[src/rtl/dram_pkg.sv]
// Shared constants and FSM encoding for the data-memory arbiter.
package dram_pkg;

  localparam int ADDR_W = 19;
  localparam int DATA_W = 8;

  localparam logic [1:0] MEM_WR = 2'b10;
  localparam logic [1:0] MEM_RD = 2'b00;

  localparam logic PORT_C = 1'b0;
  localparam logic PORT_H = 1'b1;

  typedef enum logic [1:0] {
    IDLE  = 2'd0,
    ISSUE = 2'd1,
    RESP  = 2'd2
  } state_t;

endpackage

[src/rtl/rr_arb2.sv]
// Two-way request picker: bit 0 = core, bit 1 = host; winner 1 means host.
module rr_arb2
  import dram_pkg::*;
(
  input  logic [1:0] req,
  input  logic       last,
  input  logic       prio,
  output logic       winner
);

  always_comb begin
    winner = PORT_C;
    if (req == 2'b10) begin
      winner = PORT_H;
    end else if (req == 2'b11) begin
      // On a tie the host wins outright under priority, else whoever did not win last.
      winner = prio | (last == PORT_C);
    end
  end

endmodule

[src/rtl/dram_arbiter.sv]
// Shares the single data-memory read/write port between the core (C) and host loader (H).
module dram_arbiter
  import dram_pkg::*;
#(
  parameter bit HOST_PRIORITY = 1'b0
) (
  input  logic              clk,
  input  logic              rst_n,
  input  logic              c_req,
  input  logic [ADDR_W-1:0] c_addr,
  input  logic [DATA_W-1:0] c_wdata,
  input  logic              c_we,
  output logic              c_ack,
  output logic [DATA_W-1:0] c_rdata,
  input  logic              h_req,
  input  logic [ADDR_W-1:0] h_addr,
  input  logic [DATA_W-1:0] h_wdata,
  input  logic              h_we,
  output logic              h_ack,
  output logic [DATA_W-1:0] h_rdata,
  output logic [ADDR_W-1:0] mem_addr,
  output logic [DATA_W-1:0] mem_wdata,
  output logic [1:0]        mem_write,
  input  logic [DATA_W-1:0] mem_rdata,
  output logic              busy,
  output logic              gnt_h
);

  state_t              state, state_nxt;
  logic [ADDR_W-1:0]   mem_addr_nxt;
  logic [DATA_W-1:0]   mem_wdata_nxt;
  logic [1:0]          mem_write_nxt;
  logic                gnt_h_nxt;
  logic                last_h, last_h_nxt;
  logic                winner;

  rr_arb2 u_pick (
    .req    ({h_req, c_req}),
    .last   (last_h),
    .prio   (HOST_PRIORITY),
    .winner (winner)
  );

  always_ff @(posedge clk or negedge rst_n) begin
    if (!rst_n) begin
      state     <= IDLE;
      mem_addr  <= '0;
      mem_wdata <= '0;
      mem_write <= MEM_RD;
      gnt_h     <= PORT_C;
      last_h    <= PORT_H;
    end else begin
      state     <= state_nxt;
      mem_addr  <= mem_addr_nxt;
      mem_wdata <= mem_wdata_nxt;
      mem_write <= mem_write_nxt;
      gnt_h     <= gnt_h_nxt;
      last_h    <= last_h_nxt;
    end
  end

  always_comb begin
    state_nxt     = state;
    mem_addr_nxt  = mem_addr;
    mem_wdata_nxt = mem_wdata;
    mem_write_nxt = mem_write;
    gnt_h_nxt     = gnt_h;
    last_h_nxt    = last_h;

    unique case (state)
      IDLE: begin
        if (c_req || h_req) begin
          state_nxt     = ISSUE;
          gnt_h_nxt     = winner;
          last_h_nxt    = winner;
          mem_addr_nxt  = winner ? h_addr  : c_addr;
          mem_wdata_nxt = winner ? h_wdata : c_wdata;
          mem_write_nxt = (winner ? h_we : c_we) ? MEM_WR : MEM_RD;
        end
      end
      ISSUE: begin
        // Memory commits the write (or latches d_out) on the edge leaving this state.
        mem_write_nxt = MEM_RD;
        state_nxt     = RESP;
      end
      RESP: begin
        state_nxt = IDLE;
      end
      default: begin
        state_nxt     = IDLE;
        mem_write_nxt = MEM_RD;
      end
    endcase
  end

  always_comb begin
    busy    = (state != IDLE);
    c_ack   = (state == RESP) && (gnt_h == PORT_C);
    h_ack   = (state == RESP) && (gnt_h == PORT_H);
    c_rdata = mem_rdata;
    h_rdata = mem_rdata;
  end

endmodule

[config.mk]
export PLATFORM = ihp-sg13g2
export DESIGN_NAME = dram_arbiter
export DESIGN_NICKNAME = d
export VERILOG_FILES = /design/src/rtl/dram_pkg.sv /design/src/rtl/rr_arb2.sv /design/src/rtl/dram_arbiter.sv
export SDC_FILE = /design/constraint.sdc
export NUM_CORES = 1
export LEC_CHECK = 0
export ABC_CLOCK_PERIOD_IN_PS = 3000
export BUFFER_PORTS_ARGS = -buffer_cell sg13g2_buf_2
export CAP_MARGIN = 5
export CORE_UTILIZATION = 48
export DETAILED_ROUTE_END_ITERATION = 7
export GPL_ROUTABILITY_DRIVEN = 0
export PLACE_DENSITY = 0.94
export SLEW_MARGIN = 15
export SYNTH_ARGS = -nofsm -noshare
export SYNTH_HDL_FRONTEND = slang
export SYNTH_HIERARCHICAL = 1
export SYNTH_SLANG_ARGS = --single-unit
[constraint.sdc]
create_clock -name clk -period 3 [get_ports clk]
set_input_delay 0.6 -clock clk [delete_from_list [all_inputs] [get_ports clk]]
set_output_delay 0.6 -clock clk [all_outputs]
set_load 0.1 [all_outputs]
[ihp-sg13g2_excerpts/config.mk]
# Some lines of ihp-sg13g2/config.mk
# The design's config.mk overrides what is set with ?=.
export DONT_USE_CELLS += \
sg13g2_lgcp_1 \
sg13g2_sighold \
sg13g2_slgcp_1 \
sg13g2_dfrbp_2
export CORE_MARGIN ?= 17.5
export PLACE_DENSITY ?= 0.65
export MIN_ROUTING_LAYER    ?= Metal2
export MAX_ROUTING_LAYER    ?= Metal5
[ihp-sg13g2_excerpts/tech.lef]
# Some lines of ihp-sg13g2/lef/sg13g2_tech.lef
LAYER Metal2
  TYPE ROUTING ;
  DIRECTION VERTICAL ;
  PITCH 0.48 ;
  WIDTH 0.20 ;
END Metal2
LAYER Metal3
  TYPE ROUTING ;
  DIRECTION HORIZONTAL ;
  PITCH 0.42 ;
  WIDTH 0.20 ;
END Metal3
LAYER Metal4
  TYPE ROUTING ;
  DIRECTION VERTICAL ;
  PITCH 0.48 ;
  WIDTH 0.20 ;
END Metal4
LAYER Metal5
  TYPE ROUTING ;
  DIRECTION HORIZONTAL ;
  PITCH 0.42 ;
  WIDTH 0.20 ;
END Metal5
# Some lines of ihp-sg13g2/lef/sg13g2_stdcell.lef
SITE CoreSite
  CLASS CORE ;
  SIZE 0.48 BY 3.78 ;
END CoreSite
[ihp-sg13g2_excerpts/setRC.tcl]
# Some lines of ihp-sg13g2/setRC.tcl
# Resistance in kohm and capacitance in pF, per um of wire. Final timing uses extracted values instead.
set_layer_rc -layer Metal2 -resistance 2.53519E-03 -capacitance 1.69121E-04
set_layer_rc -layer Metal3 -resistance 1.54329E-03 -capacitance 1.82832E-04
set_layer_rc -layer Metal4 -resistance 6.31424E-04 -capacitance 1.66454E-04
set_layer_rc -layer Metal5 -resistance 6.84051E-04 -capacitance 8.57431E-05
set_wire_rc -signal -resistance 2.07259E-03 -capacitance 1.73072E-04
set_wire_rc -clock -resistance 2.48603E-03 -capacitance 1.44812E-04
[ihp-sg13g2_excerpts/cells.lib]
/* An excerpt, not the whole library; the values are those that the flow read. Cells: for some kinds
   of gate, the type with the most instances after synthesis (run 1). Some cells of the worst setup
   path after layout (run 1) are included. Delay tables are given for some arcs of that path, cut to
   the rows and columns near its slews and loads. Other cells, attributes and tables are omitted. */
/* ihp-sg13g2/lib/sg13g2_stdcell_typ_1p20V_25C.lib */
library (sg13g2_stdcell_typ_1p20V_25C) {
  delay_model : table_lookup;
  capacitive_load_unit (1,pf);
  leakage_power_unit : "1pW";
  time_unit : "1ns";
  voltage_unit : "1V";
  nom_temperature : 25;
  nom_voltage : 1.2;
  operating_conditions (sg13g2_stdcell_typ_1p20V_25C) {
    process : 1;
    temperature : 25;
    voltage : 1.2;
  }
  lu_table_template (TIMING_DELAY_7x7ds1) {
    variable_1 : input_net_transition;
    variable_2 : total_output_net_capacitance;
  }
  cell (sg13g2_buf_1) {
    area : 7.2576;
    cell_leakage_power : 110.317;
    pin (X) {
      direction : "output";
      function : "A";
      max_capacitance : 0.3;
    }
    pin (A) {
      direction : "input";
      capacitance : 0.00226339;
    }
  }
  cell (sg13g2_buf_2) {
    area : 9.072;
    pin (X) {
      direction : "output";
      function : "A";
      max_capacitance : 0.6;
      timing () {
        related_pin : "A";
        timing_sense : positive_unate;
        timing_type : combinational;
        cell_rise (TIMING_DELAY_7x7ds1) {
          index_1 ("0.0186, 0.0966, 0.174");
          index_2 ("0.078, 0.1296");
          values ( \
            "0.169967, 0.241918", \
            "0.20844, 0.280341", \
            "0.234213, 0.306203" \
          );
        }
      }
    }
    pin (A) {
      direction : "input";
      capacitance : 0.00261926;
    }
  }
  cell (sg13g2_dfrbpq_1) {
    area : 48.9888;
    cell_leakage_power : 510.516;
    pin (Q) {
      direction : "output";
      function : "IQ";
      max_capacitance : 0.3;
      timing () {
        related_pin : "CLK";
        timing_sense : non_unate;
        timing_type : rising_edge;
        cell_rise (TIMING_DELAY_7x7ds1) {
          index_1 ("0.0186, 0.0966, 0.174");
          index_2 ("0.001, 0.0234, 0.039");
          values ( \
            "0.156312, 0.221556, 0.264872", \
            "0.193883, 0.259702, 0.303134", \
            "0.219552, 0.28525, 0.328671" \
          );
        }
      }
    }
    pin (CLK) {
      direction : "input";
      capacitance : 0.00276968;
    }
    pin (D) {
      direction : "input";
      capacitance : 0.00141962;
    }
    pin (RESET_B) {
      direction : "input";
      capacitance : 0.00508666;
    }
    ff (IQ,IQN) {
      clear : "RESET_B'";
      clocked_on : "CLK";
      next_state : "D";
    }
  }
  cell (sg13g2_mux2_1) {
    area : 18.144;
    cell_leakage_power : 246.339;
    pin (X) {
      direction : "output";
      function : "(!S*A0)+(S*A1)";
      max_capacitance : 0.3;
    }
    pin (A0) {
      direction : "input";
      capacitance : 0.00278055;
    }
    pin (A1) {
      direction : "input";
      capacitance : 0.00288461;
    }
    pin (S) {
      direction : "input";
      capacitance : 0.00505031;
    }
  }
  cell (sg13g2_nor2b_1) {
    area : 9.072;
    cell_leakage_power : 130.258;
    pin (Y) {
      direction : "output";
      function : "!(A+!B_N)";
      max_capacitance : 0.3;
      timing () {
        related_pin : "B_N";
        timing_sense : positive_unate;
        timing_type : combinational;
        cell_rise (TIMING_DELAY_7x7ds1) {
          index_1 ("0.0186, 0.0966, 0.174");
          index_2 ("0.001, 0.0234");
          values ( \
            "0.0718906, 0.203199", \
            "0.105429, 0.236985", \
            "0.126989, 0.258726" \
          );
        }
      }
    }
    pin (A) {
      direction : "input";
      capacitance : 0.00292348;
    }
    pin (B_N) {
      direction : "input";
      capacitance : 0.00226593;
    }
  }
}
; The excerpt's cells in the synthesized netlist (run 1)
[synth_cell_usage]
columns = lib_cell, count, total_area_um2
row1 = mux2_1, 55, 997.9
row2 = dfrbpq_1, 32, 1567.6
row3 = buf_1, 19, 137.9
row4 = nor2b_1, 4, 36.3
row5 = buf_2, 1, 9.1
row6 = other types (12), 19, 297.5
row7 = all cells, 130, 3046.3

; Slew, load and delay along the final worst setup path (run 1)
; Extracted parasitics: loads include the wires, and delays are computed at the effective capacitance, not at the whole load.
[layout_path_start]
path_kind = reg2out
launch_clock_arrival_ns = 0.2177
[layout_arcs]
columns = lib_cell, pins, edge_in_out, wire_delay_in_ns, input_slew_ns, load_pF, cell_delay_ns, t_out_ns
row1 = dfrbpq_1, CLK to Q, rise to rise, 0.0000, 0.0340, 0.0128, 0.1982, 0.4160
row2 = nor2b_1, B_N to Y, rise to rise, 0.0002, 0.0610, 0.0146, 0.1701, 0.5862
row3 = nor2b_1, B_N to Y, rise to rise, 0.0001, 0.1396, 0.0031, 0.1296, 0.7159
row4 = buf_2, A to X, rise to rise, 0.0000, 0.0535, 0.1042, 0.2224, 0.9384
[layout_path_end]
arrival_ns = 0.9401
required_time_ns = 2.4000
slack_ns = 1.4599

==> results of run 1 <==
==> metrics by stage <==
| stage | setup slack, ps | instances | hold WS [ps] | utilization |
|---|---|---|---|---|
| final | 1460 | 219 | 270.9 | 0.6330 |
| after global routing | 1333 | 219 | 298.5 | 0.6330 |
| after CTS | 1458 | 219 | 267.3 | 0.6330 |
| after detailed placement | 1281 | 210 | 254.4 | 0.6112 |
| after global placement | 1316 | 210 | 247.4 | 0.6112 |
| after floorplan | 1258 | 131 | 234.4 | - |
==> per-layer routing <==
layer	global-route usage	part of all wire	routed length [um]	vias up
Metal3	0.1104	0.46	2862	18
Metal2	0.1562	0.52	3231	502
Metal5	0	0.00065	4	-
Metal1	-	-	-	636
Metal4	0.003683	0.0093	57	2
==> worst max path at each step <==
| stage | from | endpoint | slack (ps) | cells after the start |
|---|---|---|---|---|
| final | state[1]$_DFFE_PN0P_ | c_ack | 1460 | 3 |
| after floorplan | gnt_h$_DFFE_PN0P_ | c_ack | 1260 | 1 |
| after global routing | state[1]$_DFFE_PN0P_ | c_ack | 1330 | 3 |
| after global placement | c_req | mem_wdata[6]$_DFFE_PN0P_ | 1320 | 6 |
| after CTS | state[1]$_DFFE_PN0P_ | c_ack | 1460 | 3 |
| after detailed placement | c_req | mem_wdata[6]$_DFFE_PN0P_ | 1280 | 7 |
==> area by class of cell <==
type / instances / area share
sequential: 32 / 0.4136
multi-input combinational: 70 / 0.3030
timing repair buffer: 103 / 0.2408
clock buffer: 9 / 0.03447
inverter: 3 / 0.004308
tie: 2 / 0.003830
==> sequential cells by signal, summed over array words and instances (netlist names) <==
name       cells
mem_write      1
state          2
last_h         1
mem_wdata      8
mem_addr      19
gnt_h          1
==> worst reg2reg max path: stages (launching register included) <==
cell             delay [ps]
sg13g2_dfrbpq_1         220
sg13g2_or2_1            110
sg13g2_or2_1            120
sg13g2_buf_1            230
sg13g2_buf_1            250
sg13g2_mux2_2           220
==> logic make-up (layout without fill, tap and decap cells) <==
group                  Yosys count  in the layout  share of synthesized area
AND/OR/NAND/NOR                 11             11                    0.03335
other                            1              2                   0.002382
multiplexers                    56             56                     0.3341
flip-flops                      32             32                     0.5146
AO/OA/AOI/OAI                    3              3                   0.009517
buffers and inverters           27            115                     0.1060
==> where the power goes <==
group / internal [mW] / total [mW] / switching, mW
Combinational: 0.342 / 1.23 / 0.889
Sequential: 0.870 / 0.944 / 0.0743
Clock: 0.109 / 0.202 / 0.0922
==> cell usage in the layout, fill, tap and decap left out <==
cell	n
sg13g2_buf_2	91
sg13g2_mux2_1	55
sg13g2_dfrbpq_1	32
sg13g2_buf_1	12
sg13g2_buf_4	9
sg13g2_nor2b_1	4
sg13g2_inv_1	3
sg13g2_and2_1	3
sg13g2_or2_1	2
sg13g2_tielo	2
sg13g2_a21oi_1	1
sg13g2_a22oi_1	1
sg13g2_o21ai_1	1
sg13g2_mux2_2	1
sg13g2_nor2_1	1
sg13g2_nand3b_1	1
==> parameters.txt, run 1 <==
Parameter                              Value

Global route
  Antenna violations before repair ... 0
  Global-route usage over all layers ... 0.06616
  Largest net degree at the start of global routing ... 9
  First-pass GRT wire length ... between 9000 and 10000 um
  Leftover overflow at the end of global routing ... 0
  Via count of the first global-routing pass ... ~1.4k

Worst setup path
  Critical Path Sink Type ... output pin
  Launch instance of the worst register-to-register path ... state[0]$_DFFE_PN0P_
  Critical Path Start Type ... flop
  Setup slack on the worst flop-to-flop path ... 1730 ps
  CP max-delay cell ... sg13g2_buf_2
  Cell repeated most along the worst path ... sg13g2_nor2b_1
  Maximum fanout along the worst path ... 3
  Slowest cell delay on critical path ... 220 ps
  Depth of the worst register-to-register path ... 5
  Cell-by-cell trace of the critical path ... nor2b_1, nor2b_1, buf_2
  Category of the critical setup timing path ... flop to output pin
  Data arrival time of the critical path ... approximately 940 ps
  Critical path's top delay family ... simple AND/OR/NAND/NOR gates
  Buf/Inv on CP ... 1
  Capture instance of the worst register-to-register path ... mem_wdata[6]$_DFFE_PN0P_
  Required time of the critical path ... 2400 ps

Placed design
  Half-perimeter wire length after placement ... roughly 5200 um
  Total cell area at the placement stage ... 3660 um^2
  Count of port buffers added during placement ... between 90 and 100

Min path
  Hold path startpoint ... state[1]$_DFFE_PN0P_
  Worst-case hold path end point ... state[1]$_DFFE_PN0P_
  Kind of path behind the tightest hold check ... flop to flop
  Cell depth of the worst hold path ... 1

STA
  Fin crit period ... 1540 ps
  Setup-failing EPs final ... 0
  Pin slew with the least headroom to its limit ... about 230 ps
  Setup repair after global routing missed its margin ... false
  Portion of the clock cycle consumed by the worst path in the final layout ... 0.5134
  Fin. max-slew vios ... 0
  Max-slew headroom at the worst pin ... 0.9071
  Total negative slack for setup checks ... 0 ps
  Highest clock rate ... 649.3 MHz
  Pins over their fanout limit ... 0
  Clock skew after layout ... just under 5 ps
  Number of hold violations in the final report ... 0

Synthesis
  Main flop type after synthesis ... sg13g2_dfrbpq_1
  Biggest area consumer among synthesized cells ... sg13g2_dfrbpq_1
  Mean cell area of the mapped netlist ... approximately 23 um^2
  Most frequently used cell type in the post-synthesis netlist ... sg13g2_mux2_1
  Top cell type's share of synthesized area ... 0.5146
  Seq/Total Area, Yosys ... 0.5146
  Synthesized area ... a little over 3000 um^2
  Total of flip-flops plus latches after synthesis ... 32
  Cell types with the highest counts after synthesis ... sg13g2_mux2_1, sg13g2_dfrbpq_1, sg13g2_buf_1
  Number of distinct library cells after synthesis ... 17
  Count of mapped cells out of synthesis ... 130
  Synth top area cells ... sg13g2_dfrbpq_1, sg13g2_mux2_1, sg13g2_buf_1
  Count of warnings emitted by yosys ... 4

Finish
  Area used by multi-input combinational logic ... 1149 um^2
  Share of layout cells above drive strength 1 ... 0.4612
  Fillcell total ... 301
  Count of antenna diodes in the layout ... 0
  Storage cell area ... between 1500 and 2000 um^2
  Post-layout nets ... between 200 and 300
  Area of all placed cells without fillers ... 3790 um^2
  Area Growth Syn to Fin ... 24.42%

Clocking
  CTS resizes ... 0
  Inserted Clock Buffers ... 9
  Later-pin clock latency in the skew report ... approximately 220 ps
  Clock-pin slew on the worst setup and hold paths ... around 30 ps
  Post-CTS setup repair buffer count ... 0
  Total number of clock tree sinks ... 32
  H-Tree Level Count ... 3
  Number of hold buffers added after CTS ... 0
  CTS tree ... done
  Root buffer cell ... sg13g2_buf_4
  Buffer levels on the longest clock path ... 2

Pwr
  Largest voltage drop on the vdd net ... 0.005189 V
  Power density over the cells ... ~630 nW/um^2
  LEAKAGE ... approximately 170 nW
  Total power draw ... between 2 and 2.5 mW

Die
  Row Count ... 20
  Top Ports ... roughly 120
  Die Wd ... around 110 um
  Well-Tap Cells ... 0
  Vertical die dimension ... roughly 110 um
  Die Footprint ... roughly 13000 um^2
  Initial cell density of the core ... 0.5088
  Area of the core region ... around 6000 um^2

Route
  Wire length per cell after detailed routing ... 28.11 um
  Violation count after the first detailed-routing iteration ... 53
  Total vias in the final route ... roughly 1.2k
  Total routed wirelength ... between 6000 and 7000 um
  Router iterations before antenna repair ... 4
  Number of antenna-violating nets in the routed design ... 0
  DRC viols ... 0
  Via density per instance ... ~5.3

Run
  Number of maximum-capacitance constraint violations ... 0

Status
  Outcome ... finished, final reports clean
(Power assumes the default switching activity.)
==> run 2: changes to the inputs <==
- ABC_CLOCK_PERIOD_IN_PS: 3000 -> 1500
- CORE_ASPECT_RATIO: not set -> 1.75
- CORE_UTILIZATION: 48 -> 45
- PLACE_DENSITY: 0.94 -> 0.89
- clock period: 3 -> 1.5 ns (I/O delays scaled with it)
==> run 2 against run 1 <==
Clock skew fell by 2.3 ps. Global-route usage is 0.25 points lower. Sequential cell count unchanged. Sequential power is 99% higher. Final area grew 0.96%. Register-to-register slack worse by 1400 ps. Via count down 2.4%. First-iteration DRC count down 1.9%. Die area is 6.3% higher. Critical endpoint unchanged. Largest cell class unchanged. Largest power group unchanged.
==> parameters.txt, run 2 (synthesized netlist as in run 1, its figures left out) <==
Parameter                              Value

Status
  Outcome ... finished, final reports clean

Finish
  Area of all placed cells without fillers ... 3827 um^2
  Share of layout cells above drive strength 1 ... 0.4818
  Area used by multi-input combinational logic ... 1149 um^2
  Top flop regs ... mem_addr: 19 flops, mem_wdata: 8 flops, state: 2 flops
  Post-layout utilization of the core ... 0.5839
  Post-layout nets ... 290
  Number of standard cells in the final layout excluding fillers ... 220
  Area Growth Syn to Fin ... 25.61%
  Max FFs per register ... 19
  Most flop-heavy register ... mem_addr
  Commonest non-fill, non-tap cells in the layout ... sg13g2_buf_2, sg13g2_mux2_1, sg13g2_dfrbpq_1
  Count of antenna diodes in the layout ... 0
  Fillcell total ... 348
  Most common library cell in the layout ignoring fill and taps ... sg13g2_buf_2
  Storage cell area ... approximately 1600 um^2

Route
  Number of antenna-violating nets in the routed design ... 0
  Violation count after the first detailed-routing iteration ... between 50 and 60
  Wire length per cell after detailed routing ... roughly 29 um
  Router iterations before antenna repair ... 4
  Total routed wirelength ... between 6000 and 7000 um
  DRC viols ... 0
  Total vias in the final route ... 1130
  Via density per instance ... about 5.1

Pwr
  LEAKAGE ... roughly 200 nW
  Power density over the cells ... 1255 nW/um^2
  Largest voltage drop on the vdd net ... approximately 0.0052 V

Placed design
  Total cell area at the placement stage ... 3696 um^2
  Placed Cells incl. Taps ... ~210
  Count of port buffers added during placement ... 91
  Half-perimeter wire length after placement ... between 5000 and 6000 um

STA
  Number of hold violations in the final report ... 0
  Clock skew after layout ... 2.632 ps
  Setup repair after global routing missed its margin ... false
  Fin. max-slew vios ... 0
  Fin crit period ... approximately 1200 ps
  Pin slew with the least headroom to its limit ... roughly 230 ps
  Setup-failing EPs final ... 0
  Total negative slack for setup checks ... 0 ps
  Highest clock rate ... ~840 MHz
  Pins over their fanout limit ... 0
  Portion of the clock cycle consumed by the worst path in the final layout ... 0.7970
  Max-slew headroom at the worst pin ... 0.9101

Global route
  Leftover overflow at the end of global routing ... 0
  Antenna violations before repair ... 0
  Global-route usage over all layers ... 0.06365
  First-pass GRT wire length ... 8992 um
  Largest net degree at the start of global routing ... 9
  Via count of the first global-routing pass ... 1202

Clocking
  Number of hold buffers added after CTS ... 0
  Later-pin clock latency in the skew report ... between 200 and 250 ps
  CTS resizes ... 0
  Total number of clock tree sinks ... 32
  Buffer levels on the longest clock path ... 2
  Inserted Clock Buffers ... 9
  CTS tree ... done
  Post-CTS setup repair buffer count ... 0
  H-Tree Level Count ... 3
  Root buffer cell ... sg13g2_buf_4
  Clock-pin slew on the worst setup and hold paths ... roughly 40 ps

Worst setup path
  Critical Path Sink Type ... output pin
  Maximum fanout along the worst path ... 3
  Category of the critical setup timing path ... flop to output pin
  Critical Path Start Type ... flop
  Data arrival time of the critical path ... ~900 ps
  Required time of the critical path ... roughly 1200 ps

Die
  Well-Tap Cells ... 0
  Area of the core region ... about 6600 um^2
  Row Count ... 28
  Die Footprint ... 13980 um^2
  Top Ports ... roughly 120
  Die Wd ... 97.20 um
  Initial cell density of the core ... 0.4648
  Vertical die dimension ... ~140 um

Run
  Number of maximum-capacitance constraint violations ... 0

Min path
  Kind of path behind the tightest hold check ... flop to flop
run 2: changes by cell type in the layout (fill, tap and decap cells not counted), sizes merged:
| cell | change |
|---|---|
| buf | +1 |
run 2: final timing paths:
kind,start,cells after the start,slack [ps],to
setup / recovery,state[1]$_DFFE_PN0P_,3,300,c_ack
hold / removal,state[1]$_DFFE_PN0P_,1,260,state[1]$_DFFE_PN0P_
setup reg to reg,last_h$_DFFE_PN1P_,6,320,mem_wdata[0]$_DFFE_PN0P_
hold reg to reg,state[1]$_DFFE_PN0P_,1,260,state[1]$_DFFE_PN0P_
max in group asynchronous,rst_n,3,770,mem_addr[9]$_DFFE_PN0P_
min in group asynchronous,rst_n,1,320,mem_addr[0]$_DFFE_PN0P_
run 2: area by class of cell:
type	instances	area share
flip-flops and latches	32	0.4097
repair buffers	104	0.2480
clock buffers	9	0.03414
tie cells	2	0.003793
inverters	3	0.004267
multi-input cells	70	0.3001
run 2: through the flow:
stage	hold WS (ps)	power (mW)	setup slack [ps]
3_5_place_dp	251.7	4.433	163.9
3_3_place_gp	242.9	4.403	197.5
6_report	260.0	4.804	304.5
4_1_cts	261.8	4.837	302.1
5_1_grt	275.2	4.970	222.8
2_1_floorplan	234.4	4.129	58.05
run 2: metal layers:
metal / wire, um / track usage / share of wire / vias to the layer above
Metal5: 0 / 0 / 0 / -
Metal4: 70 / 0.002175 / 0.011 / 0
Metal2: 3663 / 0.1827 / 0.58 / 475
Metal3: 2592 / 0.08415 / 0.41 / 17
Metal1: - / - / - / 638
run 2: report_power, final:
| part | total [mW] | internal [mW] | switching [mW] |
|---|---|---|---|
| clock network | 0.403 | 0.219 | 0.184 |
| registers | 1.88 | 1.74 | 0.143 |
| logic | 2.52 | 0.718 | 1.80 |
| total | 4.80 | 2.68 | 2.13 |
run 2: worst max-delay path, stage by stage, from the launching register on:
cell and delay, ps:
sg13g2_dfrbpq_1 190, sg13g2_nor2b_1 150, sg13g2_nor2b_1 120, sg13g2_buf_2 220
==> run 3: changes to the inputs <==
- ABC_CLOCK_PERIOD_IN_PS: 1500 -> 1210
- clock period: 1.5 -> 1.21 ns (I/O delays scaled with it)
==> run 3 against run 2 <==
Die area is the same. Global-route usage up 0.48 points. Via count increased by 4.9%. Cell count stayed put. Worst setup slack lost 230 ps. Sequential cell count unchanged. Core utilization grew 0.19 points. Sequential power grew 24%. Wire length up 2.8%. Non-clock buffer count did not move. Critical path type unchanged. Critical endpoint unchanged. Largest power group unchanged.
==> parameters.txt, run 3 (synthesized netlist as in run 1, its figures left out) <==
Parameter                              Value

Worst setup path
  Data arrival time of the critical path ... 890 ps
  Launch point of the critical path ... state[1]$_DFFE_PN0P_
  Maximum fanout along the worst path ... 3
  Critical Path Start Type ... flop
  Depth of the worst register-to-register path ... 6
  Capture instance of the worst register-to-register path ... mem_wdata[6]$_DFFE_PN0P_
  Category of the critical setup timing path ... flop to output pin
  Launch instance of the worst register-to-register path ... last_h$_DFFE_PN1P_
  Required time of the critical path ... 970 ps
  Critical Path Sink Type ... output pin
  Setup slack on the worst flop-to-flop path ... 150 ps

Route
  Number of antenna-violating nets in the routed design ... 0
  Via density per instance ... between 5 and 6
  Violation count after the first detailed-routing iteration ... 58
  Total routed wirelength ... between 6000 and 7000 um
  Total vias in the final route ... ~1.2k
  DRC viols ... 0
  Wire length per cell after detailed routing ... roughly 30 um
  Router iterations before antenna repair ... 4

Finish
  Count of antenna diodes in the layout ... 0
  Post-layout nets ... 290
  Share of layout cells above drive strength 1 ... 0.4955
  Most flop-heavy register ... mem_addr
  Area Growth Syn to Fin ... 26.03%
  Number of standard cells in the final layout excluding fillers ... 220
  Most common library cell in the layout ignoring fill and taps ... sg13g2_buf_2
  Max FFs per register ... 19
  Top flop regs ... mem_addr: 19 flops, mem_wdata: 8 flops, state: 2 flops
  Fillcell total ... 335
  Area of all placed cells without fillers ... about 3800 um^2
  Commonest non-fill, non-tap cells in the layout ... sg13g2_buf_2, sg13g2_mux2_1, sg13g2_dfrbpq_1

Pwr
  LEAKAGE ... roughly 200 nW
  Power density over the cells ... between 1500 and 2000 nW/um^2
  Total power draw ... 5.968 mW
  Largest voltage drop on the vdd net ... approximately 0.0093 V

Die
  Row Count ... 28
  Vertical die dimension ... roughly 140 um
  Initial cell density of the core ... 0.4648
  Top Ports ... between 100 and 150
  Area of the core region ... approximately 6600 um^2
  Well-Tap Cells ... 0
  Die Wd ... slightly below 100 um
  Die Footprint ... around 14000 um^2

Clocking
  CTS tree ... done
  Inserted Clock Buffers ... 9
  H-Tree Level Count ... 3
  Root buffer cell ... sg13g2_buf_4
  Total number of clock tree sinks ... 32
  Post-CTS setup repair buffer count ... 0
  Number of hold buffers added after CTS ... 0
  Buffer levels on the longest clock path ... 2
  Later-pin clock latency in the skew report ... roughly 220 ps
  Clock-pin slew on the worst setup and hold paths ... roughly 40 ps

Status
  Outcome ... finished, final reports clean

Global route
  Leftover overflow at the end of global routing ... 0
  Via count of the first global-routing pass ... around 1.3k
  Antenna violations before repair ... 0
  Global-route usage over all layers ... 0.06841
  Largest net degree at the start of global routing ... 9
  First-pass GRT wire length ... approximately 9600 um

Placed design
  Total cell area at the placement stage ... ~3700 um^2
  Placed Cells incl. Taps ... 211
  Count of port buffers added during placement ... roughly 90
  Half-perimeter wire length after placement ... about 5600 um

Run
  Number of maximum-capacitance constraint violations ... 0

STA
  Pins over their fanout limit ... 0
  Fin crit period ... 1135 ps
  Setup-failing EPs final ... 0
  Pin slew with the least headroom to its limit ... 233.2 ps
  Highest clock rate ... approximately 880 MHz
  Portion of the clock cycle consumed by the worst path in the final layout ... 0.9382
  Number of hold violations in the final report ... 0
  Max-slew headroom at the worst pin ... 0.9070
  Setup repair after global routing missed its margin ... false
  Total negative slack for setup checks ... 0 ps
  Clock skew after layout ... about 3.3 ps
  Fin. max-slew vios ... 0

Min path
  Kind of path behind the tightest hold check ... primary input to async pin
run 3: final cells by class:
type                            instances  area (um^2)  area share
Inverter                                3        16.33    0.004253
Clock buffer                            9        130.6     0.03403
Multi-Input combinational cell         70         1152      0.3001
Tie cell                                2        14.52    0.003781
Timing Repair Buffer                  104        958.0      0.2495
Sequential cell                        32         1568      0.4083
run 3: repair_timing:
action,4_1_cts,5_1_grt
gates resized for setup,0,2
hold endpoints to repair,0,0
setup endpoints to repair,0,2
run 3: critical path: stages (launching register included):
cell,delay [ps]
sg13g2_dfrbpq_1,190
sg13g2_nor2b_1,170
sg13g2_nor2b_2,140
sg13g2_buf_4,170
run 3: through the flow:
step | hold slack [ps] | util | worst slack [ps]
2_1_floorplan | 234.4 | - | 47.22
3_3_place_gp | 244.3 | 0.5642 | 90.67
3_5_place_dp | 255.0 | 0.5642 | 48.09
4_1_cts | 249.1 | 0.5842 | 16.67
5_1_grt | 238.6 | 0.5858 | 11.42
6_report | 257.7 | 0.5858 | 74.77
run 3: how the worst max path moves through the flow:
stage | slack (ps) | endpoint
after global routing | 10 | c_ack
after floorplan | 50 | gnt_h$_DFFE_PN0P_
final | 70 | c_ack
after detailed placement | 50 | mem_wdata[4]$_DFFE_PN0P_
after global placement | 90 | mem_wdata[6]$_DFFE_PN0P_
after CTS | 20 | c_ack
run 3: where the power goes:
part	internal, mW	total, mW	switching (mW)
Combinational	0.900	3.13	2.23
Clock	0.271	0.500	0.229
Sequential	2.16	2.34	0.178
Total	3.33	5.97	2.64
run 3: metal layers:
metal / wire length (um) / vias up / GRT usage
Metal3: 2845 / 19 / 0.1029
Metal1: - / 639 / -
Metal5: 0 / - / 0
Metal4: 79 / 0 / 0.001450
Metal2: 3577 / 527 / 0.1801
